## src/rtl/regfile_arb_pkg.sv

```systemverilog
// Shared widths, constants and types for the register-file read arbiter.
// Used by regfile_read_arbiter and its round-robin sub-module.
package regfile_arb_pkg;

    localparam int REG_ADDR_W = 5;
    localparam int REG_DATA_W = 64;

    typedef logic [REG_ADDR_W-1:0] reg_addr_t;
    typedef logic [REG_DATA_W-1:0] reg_data_t;

    // X31 reads as zero when the zero-register option is built in.
    localparam reg_addr_t ZERO_REG = 5'd31;

    // Parked read-mux select while no requester is granted.
    localparam reg_addr_t IDLE_SEL = 5'd31;

endpackage

```

## src/rtl/regfile_read_arbiter_rr_arbiter.sv

```systemverilog
// Round-robin arbiter: rotating-priority search starting at a pointer that
// advances past each winner. Grants are suppressed while i_enable is low.
module rr_arbiter #(
    parameter int N  = 4,
    parameter int IW = $clog2(N)
) (
    input  logic          clk,
    input  logic          reset,
    input  logic          i_enable,
    input  logic [N-1:0]  i_valid,
    output logic [N-1:0]  o_grant,
    output logic [IW-1:0] o_idx,
    output logic          o_any
);

    logic [IW-1:0] r_ptr;
    logic          w_found;
    logic [IW-1:0] w_idx;
    int            w_pos;

    always_comb begin
        w_found = 1'b0;
        w_idx   = '0;
        w_pos   = 0;
        for (int k = 0; k < N; k++) begin
            w_pos = int'(r_ptr) + k;
            if (w_pos >= N) begin
                w_pos = w_pos - N;
            end
            if (!w_found && i_valid[IW'(w_pos)]) begin
                w_found = 1'b1;
                w_idx   = IW'(w_pos);
            end
        end
    end

    assign o_idx   = w_idx;
    assign o_any   = w_found && i_enable;
    assign o_grant = o_any ? (N'(1) << w_idx) : '0;

    always_ff @(posedge clk) begin
        if (reset) begin
            r_ptr <= '0;
        end else if (o_any) begin
            r_ptr <= (w_idx == IW'(N-1)) ? '0 : w_idx + IW'(1);
        end
    end

endmodule

```

## src/rtl/regfile_read_arbiter.sv

```systemverilog
// Shares one register-file read port among NUM_REQ requesters with a
// one-cycle registered response. Option macro: REGFILE_ARB_ZERO_REG_EN.
module regfile_read_arbiter
    import regfile_arb_pkg::*;
#(
    parameter int NUM_REQ = 4,
    parameter int ADDR_W  = REG_ADDR_W,
    parameter int DATA_W  = REG_DATA_W
) (
    input  logic                clk,
    input  logic                reset,
    input  logic                stall,
    input  logic [NUM_REQ-1:0]  req_valid,
    input  logic [ADDR_W-1:0]   req_addr [NUM_REQ],
    output logic [NUM_REQ-1:0]  req_ready,
    output logic [ADDR_W-1:0]   rf_readRegister,
    input  logic [DATA_W-1:0]   rf_readData,
    output logic [NUM_REQ-1:0]  resp_valid,
    output logic [DATA_W-1:0]   resp_data,
    output logic [ADDR_W-1:0]   resp_addr
);

    localparam int IW = $clog2(NUM_REQ);

    logic [NUM_REQ-1:0] w_grant;
    logic [IW-1:0]      w_idx;
    logic               w_any;
    logic               w_enable;
    logic [ADDR_W-1:0]  w_sel_addr;
    logic [DATA_W-1:0]  w_rdata;

    logic [NUM_REQ-1:0] r_resp_valid;
    logic [DATA_W-1:0]  r_resp_data;
    logic [ADDR_W-1:0]  r_resp_addr;

    assign w_enable = !stall && !reset;

    rr_arbiter #(
        .N  (NUM_REQ),
        .IW (IW)
    ) u_rr_arbiter (
        .clk      (clk),
        .reset    (reset),
        .i_enable (w_enable),
        .i_valid  (req_valid),
        .o_grant  (w_grant),
        .o_idx    (w_idx),
        .o_any    (w_any)
    );

    assign w_sel_addr      = req_addr[w_idx];
    assign req_ready       = w_grant;
    assign rf_readRegister = w_any ? w_sel_addr : ADDR_W'(IDLE_SEL);

`ifdef REGFILE_ARB_ZERO_REG_EN
    assign w_rdata = (w_sel_addr == ADDR_W'(ZERO_REG)) ? '0 : rf_readData;
`else
    assign w_rdata = rf_readData;
`endif

    // Data/addr only load on a grant so they stay stable across idle and stall.
    always_ff @(posedge clk) begin
        if (reset) begin
            r_resp_valid <= '0;
            r_resp_data  <= '0;
            r_resp_addr  <= '0;
        end else if (w_any) begin
            r_resp_valid <= w_grant;
            r_resp_data  <= w_rdata;
            r_resp_addr  <= w_sel_addr;
        end else begin
            r_resp_valid <= '0;
        end
    end

    assign resp_valid = r_resp_valid;
    assign resp_data  = r_resp_data;
    assign resp_addr  = r_resp_addr;

    a_grant_onehot : assert property (@(posedge clk) $onehot0(req_ready));
    a_resp_onehot  : assert property (@(posedge clk) disable iff (reset) $onehot0(resp_valid));

endmodule

```

## config.mk

```make
export PLATFORM = asap7
export DESIGN_NAME = regfile_read_arbiter
export DESIGN_NICKNAME = d
export VERILOG_FILES = /design/src/rtl/regfile_arb_pkg.sv /design/src/rtl/regfile_read_arbiter_rr_arbiter.sv /design/src/rtl/regfile_read_arbiter.sv
export SDC_FILE = /design/constraint.sdc
export NUM_CORES = 1
export LEC_CHECK = 0
export BUFFER_PORTS_ARGS = -buffer_cell BUFx2_ASAP7_75t_R
export CAP_MARGIN = 40
export CORE_MARGIN = 1
export CORE_UTILIZATION = 40
export CORNER = BC
export DETAILED_ROUTE_END_ITERATION = 10
export PLACE_DENSITY_LB_ADDON = 0.1
export RECOVER_POWER = 25
export SLEW_MARGIN = 40
export SYNTH_ARGS = -nofsm -noshare
export SYNTH_HDL_FRONTEND = slang
export SYNTH_SLANG_ARGS = --single-unit
```

## constraint.sdc

```tcl
# times in ps, capacitances in fF
create_clock -name clk -period 210 [get_ports clk]
set_clock_uncertainty 5 [all_clocks]
set_input_delay 10.5 -clock clk [delete_from_list [all_inputs] [get_ports clk]]
set_output_delay 10.5 -clock clk [all_outputs]
set_load 2 [all_outputs]
```

==> summary.md, run 1 <==
| Metric | Value |
|---|---|
| Clock transition at the registers of the reported paths | `18 ps` |
| Die area | `174 um2` |
| Routed len/inst | `1.60 um` |
| Sw Ratio | `30.0%` |
| Lkg Pwr | `45.6 nW` |
| Max clock buf depth | `2` |
| Slowest-stage cell, CP | `DFFHQNx2` |
| Clock power frac | `24.2%` |
| Dpl cells | `616` |
| Fin. max-slew vios | `0` |
| ANT cells | `0` |
| Net Sw Power | `0.432 mW` |
| Final Power | `1.44 mW` |
| CP arrival | `225 ps` |
| FF-to-FF setup slack | `13 ps` |
| #FFs+latches synth | `75` |
| Vias in the first global route | `4625` |
| Min-Delay Path Class | `input pin to flip-flop` |
| Fillers | `631` |
| Layout Cells excl Fill | `858` |
| DRC Markers | `0` |
| Die height | `13.2 um` |
| Aggregate global-route resource usage | `9.11%` |
| Max Cap Violations | `0` |
| Grt ovf | `0` |
| Period minus WS final | `240 ps` |
| Fmax | `4160 MHz` |
| IO Count | `173` |
| Fraction of layout cells with a size suffix above 1 | `67.1%` |
| Gate Count Post-Synth | `382` |
| Status | `complete, but fails checks` |
| Worst reg2reg path depth | `7` |
| Unique masters post-synth | `26` |
| Violated checks | `setup timing` |
| CP top delay family | `compound AO/OA/AOI/OAI gates` |
| Buf/Inv on CP | `2` |
| Final TNS setup | `-178 ps` |
| GP Congestion | `0.517` |
| Final-report hold violation count | `0` |
| Synthesized area | `50.0 um2` |
| CP Max Fanout | `8` |
| Worst Path Required | `195 ps` |
| Starting Density | `40.6%` |
| Htree depth | `3` |
| Logic pwr share | `32.7%` |
| Synth top area cells | `DFFHQNx1, AOI21x1, OA21x2, INVx1, OA211x2` |
| Pin count of the biggest net entering global routing | `46` |
| Post-synth top area share | `43.7%` |
| Die span in x | `13.2 um` |
| Crit-path max cell delay | `51 ps` |
| Area growth, synth to finish | `64.3%` |
| Placed Area | `63.4 um2` |
| Worst-margin pin slew | `109 ps` |
| DRT iter0 DRCs | `72` |
| Crit start category | `flip-flop` |
| Worst Setup End Kind | `output port` |
| # setup viols final | `8` |
| Worst R2R End | `resp_addr[1]$_SDFFE_PP0P_` |
| Crit Reg-Reg Startpoint | `u_rr_arbiter.r_ptr[0]$_SDFFE_PP0P_` |
| Sequential share of power | `43.1%` |
| FP Rows | `41` |
| Core Region | `123 um2` |
| PwrDens | `17500 mW/mm2` |
| Final Cycle Share | `114%` |
| TritonCTS clock tree | `built` |
| Top cell type by total area after synthesis | `DFFHQNx1` |
| Hold Path Sink | `resp_valid[0]$_SDFF_PP0_` |
| Clock Latency Late Sink | `47 ps` |
| Hold depth | `4` |
| Worst slack at placement | `3.73 ps` |
| Min Hold Slack | `5.31 ps` |
| Internal Power | `1.01 mW` |
| Post-route setup slack | `-30.3 ps` |
| Post-route ant nets | `0` |
| WS Path Type | `flip-flop to output port` |
| Num CTS Buffers | `9` |
| Fin util | `66.8%` |
| Vias per cell | `5.74` |
| Clk root buf | `BUFx4` |
| Dpl hpwl | `876 um` |
| Max VDD drop | `11.2 mV` |
| Synthesized net count | `473` |
| Global-route wire length before repair | `2.05 mm` |
| Final nets | `862` |
| Final Instance Area | `82.2 um2` |
| Register area share after synthesis | `43.7%` |
| Num Clock Sinks | `75` |
| Critical Path, Cell by Cell | `BUFx3 -> OA211x2 -> OA21x2 -> OA21x2 -> OR3x1 -> BUFx3` |
| Post-Syn Area per Cell | `0.131 um2` |
| I/O Buffers | `172` |
| Drt total wl | `1.37 mm` |
| Via count | `4924` |
| Slew margin rel. | `65.8%` |
| First-pass iteration count of the detailed router | `3` |
| Worst Hold Launch | `req_valid[3]` |
| RSZ-0062 raised after global routing | `true` |
| Synthesis warning total | `1` |
## power groups by stage
stage,sequential (mW),combinational (mW),clock (mW)
floorplan,0.632,0.239,0
global placement,0.638,0.338,0
detailed placement,0.639,0.339,0
CTS,0.621,0.421,0.354
global route,0.623,0.490,0.370
finish,0.621,0.471,0.349
## layer usage
layer / wire [um] / up-vias / share of wire (%) / track usage, %
M7: 0 / - / 0 / 0
M3: 681 / 302 / 50 / 18.2
M5: 84 / 0 / 6.1 / 4.71
M2: 477 / 2473 / 35 / 18.3
M4: 126 / 107 / 9.2 / 3.68
M6: 0 / 0 / 0 / 0
M1: - / 2042 / - / -
## cell usage after synthesis
library cell,number
AND2x2,2
AND3x1,11
AO21x1,9
AO221x1,1
AO22x1,1
AOI211x1,1
AOI21x1,70
AOI221x1,2
BUFx2,17
BUFx3,2
BUFx4f,5
BUFx5,1
BUFx6f,1
DFFHQNx1,75
INVx1,78
NAND2x1,2
NAND2x2,1
NOR2x1,1
OA211x2,11
OA21x2,73
OA31x2,5
OAI21x1,3
OR2x2,2
OR3x1,6
OR4x1,1
XNOR2x2,1
## sequential cells by signal, summed over array words and instances, names as in the netlist
register / cells
resp_valid: 4
u_rr_arbiter.r_ptr: 2
resp_addr: 5
resp_data: 64
## worst reg2reg max path, delay by kind of cell (launching register included)
| family | cells | stage delay, ps |
|---|---|---|
| compound gates | 4 | 91 |
| buf+inv | 2 | 26 |
| flops | 1 | 56 |
| simple gates | 1 | 13 |
## layout make-up
| type | count | area, um2 | area share (%) |
|---|---|---|---|
| clock buffer | 13 | 1.34 | 1.63 |
| tap | 82 | 2.39 | 2.91 |
| timing repair buffer | 404 | 30.3 | 36.8 |
| sequential | 75 | 21.9 | 26.6 |
| clock inverter | 3 | 0.248 | 0.302 |
| multi-input combinational | 203 | 22.6 | 27.5 |
| inverter | 78 | 3.43 | 4.17 |
## how the worst max path moves through the flow
| stage | startpoint | end | slack, ps | depth (start not counted) |
|---|---|---|---|---|
| 2_1_floorplan | u_rr_arbiter.r_ptr[0]$_SDFFE_PP0P_ | resp_addr[0]$_SDFFE_PP0P_ | 30 | 7 |
| 3_3_place_gp | u_rr_arbiter.r_ptr[1]$_SDFFE_PP0P_ | rf_readRegister[0] | 9 | 6 |
| 3_5_place_dp | u_rr_arbiter.r_ptr[1]$_SDFFE_PP0P_ | rf_readRegister[2] | 4 | 6 |
| 4_1_cts | u_rr_arbiter.r_ptr[1]$_SDFFE_PP0P_ | rf_readRegister[2] | -28 | 6 |
| 5_1_grt | u_rr_arbiter.r_ptr[1]$_SDFFE_PP0P_ | rf_readRegister[2] | -36 | 6 |
| 6_report | u_rr_arbiter.r_ptr[1]$_SDFFE_PP0P_ | rf_readRegister[2] | -30 | 6 |
## cell families after synthesis
| kind of cell | count (synthesis) | synth area share [%] |
|---|---|---|
| xor gates and xnor gates | 1 | 0.321 |
| buffers and inverters | 104 | 11.3 |
| DFF | 75 | 43.7 |
| AOI/OAI and AO/OA | 176 | 39.9 |
| and+or+nand+nor | 26 | 4.69 |
## placed cells by master (no fill, tap or decap)
master / instances
AND2x2: 1
AND2x4: 1
AND3x1: 11
AO21x1: 9
AO221x2: 1
AO22x2: 1
AOI211x1: 1
AOI21x1: 70
AOI221x1: 2
BUFx2: 378
BUFx3: 20
BUFx4: 9
BUFx4f: 3
BUFx6f: 7
DFFHQNx1: 73
DFFHQNx2: 2
INVx1: 77
INVx2: 1
INVx3: 2
INVx5: 1
NAND2x1: 1
NAND2x2: 2
NOR2x1: 1
OA211x2: 11
OA21x2: 73
OA31x2: 5
OAI21x1: 3
OR2x2: 2
OR3x1: 6
OR4x1: 1
XNOR2x2: 1
## repair_timing
item,CTS,global route
setup endpoints to repair,9,9
setup buffers,11,2
hold buffers,129,84
resized for setup,12,8
endpoints found under the hold margin,70,27
pin swaps,6,5
(Power assumes the default switching activity.)
==> run 2, diff against run 1 <==
- clock period: 210 -> 230 ps (I/O delays scaled with it)
==> summary.md, run 2 (same netlist as run 1, synthesis figures left out) <==
| Metric | Value |
|---|---|
| CP arrival | `224 ps (about the same)` |
| Fillers | `676 (+7.1%)` |
| Die height | `13.2 um (unchanged)` |
| Fmax | `4160 MHz` |
| Num CTS Buffers | `9 (unchanged)` |
| Via count | `4840 (-1.7%)` |
| CP top delay family | `compound AO/OA/AOI/OAI gates` |
| ANT cells | `0 (unchanged)` |
| Period minus WS final | `240 ps` |
| Num Clock Sinks | `75 (unchanged)` |
| DRT iter0 DRCs | `91 (+26%)` |
| Final-report hold violation count | `0 (unchanged)` |
| DR WL M4 | `123 um (-2.4%)` |
| Final Cycle Share | `104%` |
| Max FFs per register | `64 (unchanged)` |
| PwrDens | `16700 mW/mm2 (-4.8%)` |
| Final TNS setup | `-49.2 ps (+128 ps)` |
| DRC Markers | `0 (unchanged)` |
| Status | `complete, but fails checks` |
| # setup viols final | `5 (-3)` |
| Drt total wl | `1.32 mm (-3.5%)` |
| GP Congestion | `0.525 (+1.5%)` |
| Core Region | `123 um2 (unchanged)` |
| Post-route setup slack | `-10.3 ps (+20.0 ps)` |
| First-pass iteration count of the detailed router | `4 (+1)` |
| Critical Path, Cell by Cell | `BUFx3 -> AOI221x1 -> OA211x2 -> OA21x2 -> OR3x1 -> BUFx3` |
| Clk root buf | `BUFx4` |
| Grt ovf | `0 (unchanged)` |
| Buf/Inv on CP | `2 (unchanged)` |
| Worst-margin pin slew | `165 ps (+55.8 ps)` |
| Max clock buf depth | `2 (unchanged)` |
| Violated checks | `setup timing` |
| Vias in the first global route | `4473 (-3.3%)` |
| Aggregate global-route resource usage | `8.92% (-0.19 points)` |
| Worst Setup End Kind | `output port` |
| M2 Wirelength | `474 um (-0.63%)` |
| Pin count of the biggest net entering global routing | `51 (+11%)` |
| Lkg Pwr | `45.0 nW (-1.4%)` |
| Slew margin rel. | `48.4% (-17 points)` |
| Dpl hpwl | `864 um (-1.4%)` |
| Htree depth | `3 (unchanged)` |
| Most common cell after layout, fill and taps aside | `BUFx2` |
| Starting Density | `40.6% (unchanged)` |
| CP Max Fanout | `6 (-2)` |
| WS Path Type | `flip-flop to output port` |
| Min Hold Slack | `4.08 ps (-1.23 ps)` |
| TritonCTS clock tree | `built` |
| Post-route ant nets | `0 (unchanged)` |
| Area growth, synth to finish | `62.6%` |
| Max VDD drop | `9.65 mV (-14%)` |
| FP Rows | `41 (unchanged)` |
| Worst slack at placement | `27.7 ps (+24.0 ps)` |
| Crit start category | `flip-flop` |
| Clock Latency Late Sink | `46 ps (about the same)` |
| Clock transition at the registers of the reported paths | `16 ps (-2 ps)` |
| Fin. max-slew vios | `0 (unchanged)` |
| Vias per cell | `5.71 (-0.55%)` |
| Die span in x | `13.2 um (unchanged)` |
| I/O Buffers | `172 (unchanged)` |
| Slowest-stage cell, CP | `DFFHQNx2` |
| Global-route wire length before repair | `2.02 mm (-1.8%)` |
| Die area | `174 um2 (unchanged)` |
| M3 WL | `636 um (-6.6%)` |
| Routed len/inst | `1.56 um (-2.4%)` |
| IO Count | `173 (unchanged)` |
| Crit-path max cell delay | `50 ps (-2 ps)` |
| Worst Path Required | `214 ps (+19 ps)` |
| RSZ-0062 raised after global routing | `true` |
| Commonest cells after routing, fill and taps aside | `BUFx2, INVx1, OA21x2, DFFHQNx1, AOI21x1` |
| Fraction of layout cells with a size suffix above 1 | `66.4% (-0.69 points)` |
| Final nets | `853 (-1.0%)` |
| Max Cap Violations | `0 (unchanged)` |
| Min-Delay Path Class | `input pin to flip-flop` |
| Most frequent CP cell | `BUFx3` |
run 2: tightest hold or removal path: cells and delay by family:
kind	cells	cell delay, ps
compound gates	2	31
buf+inv	2	24
run 2: layout make-up:
cell class | instances | area (um2) | share of cell area, %
Tap cell | 82 | 2.39 | 2.94
Multi-Input combinational cell | 203 | 22.5 | 27.7
Sequential cell | 75 | 21.9 | 26.9
Timing Repair Buffer | 395 | 29.2 | 35.9
Clock buffer | 15 | 1.92 | 2.36
Inverter | 78 | 3.43 | 4.21
run 2: repair_timing:
item | in CTS | in global routing
resized for setup | 8 | 2
hold endpoints to repair | 69 | 26
endpoints found under the setup margin | 8 | 6
hold buffers | 129 | 77
pin swaps | 13 | 10
setup buffers | 9 | 1
run 2: path summary, 6_finish.rpt:
kind | startpoint | to | slack, ps | cells past startpoint
max | u_rr_arbiter.r_ptr[1]$_SDFFE_PP0P_ | rf_readRegister[2] | -10 | 6
min | req_addr[10] | resp_addr[0]$_SDFFE_PP0P_ | 4 | 4
max reg2reg | u_rr_arbiter.r_ptr[1]$_SDFFE_PP0P_ | resp_addr[2]$_SDFFE_PP0P_ | 40 | 6
min reg2reg | resp_addr[0]$_SDFFE_PP0P_ | resp_addr[0]$_SDFFE_PP0P_ | 48 | 2
run 2: through the flow:
| step | cell area (um2) | util [%] | total power [mW] | instances |
|---|---|---|---|---|
| after floorplan | 50.0 | - | 0.795 | 382 |
| after global placement | 63.4 | 51.5 | 0.891 | 617 |
| after detailed placement | 63.4 | 51.5 | 0.892 | 617 |
| after CTS | 75.7 | 61.4 | 1.32 | 770 |
| after global routing | 81.4 | 66.1 | 1.40 | 848 |
| final | 81.4 | 66.1 | 1.36 | 848 |
run 2: metal layers:
layer	track usage, %	vias to the layer above	part of all wire (%)
M7	0	-	0
M6	0	0	0
M5	4.80	0	6.6
M4	3.68	105	9.3
M3	16.7	332	48
M2	18.9	2380	36
M1	-	2023	-
run 2: power by group:
group | internal (mW) | switching (mW)
Clock | 0.207 | 0.170
Sequential | 0.535 | 0.0323
Combinational | 0.238 | 0.176
==> run 3, diff against run 2 <==
- CORE_ASPECT_RATIO: default -> 0.75
==> summary.md, run 3 (same netlist as run 1, synthesis figures left out) <==
| Metric | Value |
|---|---|
| Status | `complete, but fails checks` |
| Violated checks | `setup timing` |
| Num CTS Buffers | `9 (unchanged)` |
| Num Clock Sinks | `75 (unchanged)` |
| # setup viols final | `5 (unchanged)` |
| WS Path Type | `flip-flop to output port` |
| Htree depth | `3 (unchanged)` |
| ANT cells | `0 (unchanged)` |
| GP Congestion | `0.538 (+2.6%)` |
| Grt ovf | `0 (unchanged)` |
| Fmax | `4090 MHz (-1.8%)` |
| Crit start category | `flip-flop` |
| IO Count | `173 (unchanged)` |
| Global-route wire length before repair | `2.04 mm (+1.3%)` |
| TritonCTS clock tree | `built` |
| Fin. max-slew vios | `0 (unchanged)` |
| Starting Density | `41.2% (+0.57 points)` |
| Slew margin rel. | `65.7% (+17 points)` |
| Min-Delay Path Class | `input pin to flip-flop` |
| Sw Ratio | `28.0% (+0.095 points)` |
| Worst Path Required | `214 ps (about the same)` |
| Final nets | `853 (unchanged)` |
| Commonest cells after routing, fill and taps aside | `BUFx2, INVx1, OA21x2, DFFHQNx1, AOI21x1` |
| Final Power | `1.38 mW (+1.9%)` |
| Post-route ant nets | `0 (unchanged)` |
| FF-to-FF setup slack | `26 ps (-14 ps)` |
| Die span in x | `14.9 um (+13%)` |
| Max VDD drop | `4.36 mV (-55%)` |
| Logic pwr share | `30.0% (-0.5 points)` |
| Period minus WS final | `245 ps (+4.34 ps)` |
| Dpl hpwl | `876 um (+1.4%)` |
| DRC Markers | `0 (unchanged)` |
| First-pass iteration count of the detailed router | `3 (-1)` |
| Clock transition at the registers of the reported paths | `18 ps (+2 ps)` |
| Aggregate global-route resource usage | `8.98% (+0.059 points)` |
| Max FFs per register | `64 (unchanged)` |
| FP Rows | `35 (-15%)` |
| Worst Setup End Kind | `output port` |
| Die height | `11.7 um (-11%)` |
| Clock Latency Late Sink | `47 ps (about the same)` |
| CP arrival | `228 ps (+4 ps)` |
| Sequential share of power | `41.0% (-0.8 points)` |
| Clk root buf | `BUFx4` |
| Pin count of the biggest net entering global routing | `36 (-29%)` |
| Die area | `174 um2 (+0.27%)` |
| RSZ-0062 raised after global routing | `true` |
| Final Cycle Share | `106% (+1.9 points)` |
| Fraction of layout cells with a size suffix above 1 | `66.5% (about the same)` |
| Internal Power | `0.996 mW (+1.7%)` |
| Post-route setup slack | `-14.7 ps (-4.34 ps)` |
| Core Region | `121 um2 (-1.4%)` |
| Clock power frac | `28.9% (+1.1 points)` |
| PwrDens | `17000 mW/mm2 (+2.0%)` |
| Most common cell after layout, fill and taps aside | `BUFx2` |
| Lkg Pwr | `45.0 nW (+0.20%)` |
| Max Cap Violations | `0 (unchanged)` |
| Worst-margin pin slew | `110 ps (-55.3 ps)` |
| DRT iter0 DRCs | `63 (-31%)` |
| Via count | `4886 (+0.95%)` |
| Max clock buf depth | `2 (unchanged)` |
| Routed len/inst | `1.60 um (+2.8%)` |
| I/O Buffers | `172 (unchanged)` |
| Area growth, synth to finish | `62.4%` |
| Vias in the first global route | `4538 (+1.5%)` |
| Fin util | `66.9% (+0.82 points)` |
| CP Max Fanout | `6 (unchanged)` |
| Net Sw Power | `0.387 mW (+2.2%)` |
| Vias per cell | `5.84 (+2.3%)` |
| Final-report hold violation count | `0 (unchanged)` |
| Drt total wl | `1.34 mm (+1.4%)` |
## run 3: repair_timing
action / in CTS / in global routing
hold buffers: 126 / 82
endpoints found under the setup margin: 9 / 6
resized for setup: 8 / 3
hold endpoints to repair: 70 / 28
setup buffers: 5 / 3
pin swaps: 9 / 3
## run 3: final timing paths
| kind | depth (start not counted) | start | end |
|---|---|---|---|
| worst min-delay path | 4 | reset | resp_data[8]$_SDFFE_PP0P_ |
| worst max register to register | 8 | u_rr_arbiter.r_ptr[1]$_SDFFE_PP0P_ | resp_addr[4]$_SDFFE_PP0P_ |
| worst min register to register | 2 | u_rr_arbiter.r_ptr[1]$_SDFFE_PP0P_ | u_rr_arbiter.r_ptr[1]$_SDFFE_PP0P_ |
| worst max-delay path | 6 | u_rr_arbiter.r_ptr[1]$_SDFFE_PP0P_ | rf_readRegister[1] |
## run 3: per-stage QoR
stage | area (um2) | worst slack (ps) | setup TNS [ps] | hold slack (ps) | instances
5_1_grt | 81.3 | -22.2 | -102 | 1.44 | 837
4_1_cts | 74.9 | -11.2 | -50.4 | -27.7 | 752
2_1_floorplan | 50.0 | 49.6 | 0 | 12.1 | 382
3_3_place_gp | 63.0 | 29.8 | 0 | 23.5 | 605
3_5_place_dp | 63.0 | 26.5 | 0 | 23.6 | 605
6_report | 81.3 | -14.7 | -59.1 | 3.15 | 837
## run 3: cell type report
class,count,area (um2)
clock inverter,2,0.146
tap,70,2.04
timing repair buffer,395,29.2
clock buffer,14,1.97
inverter,78,3.43
multi-input combinational,203,22.6
sequential,75,21.9
fill,652,40.2
## run 3: layer usage
| metal | part of all wire [%] | global-route usage [%] | routed length [um] |
|---|---|---|---|
| M2 | 38 | 19.4 | 510 |
| M3 | 47 | 17.0 | 624 |
| M4 | 9.3 | 4.36 | 125 |
| M5 | 5.9 | 3.41 | 79 |
| M6 | 0 | 0 | 0 |
| M7 | 0 | 0 | 0 |
## run 3: power groups by stage
stage	clock [mW]	sequential, mW	combinational [mW]
finish	0.400	0.568	0.415
floorplan	0	0.577	0.218
global route	0.419	0.570	0.435
global placement	0	0.583	0.307
CTS	0.406	0.567	0.371
detailed placement	0	0.583	0.308
## run 3: worst max-delay path, stage by stage (launching register included)
cell and delay [ps]:
DFFHQNx2 52, BUFx3 18, AOI221x1 22, OA211x2 33
OA21x2 19, OR3x1 21, BUFx3 15
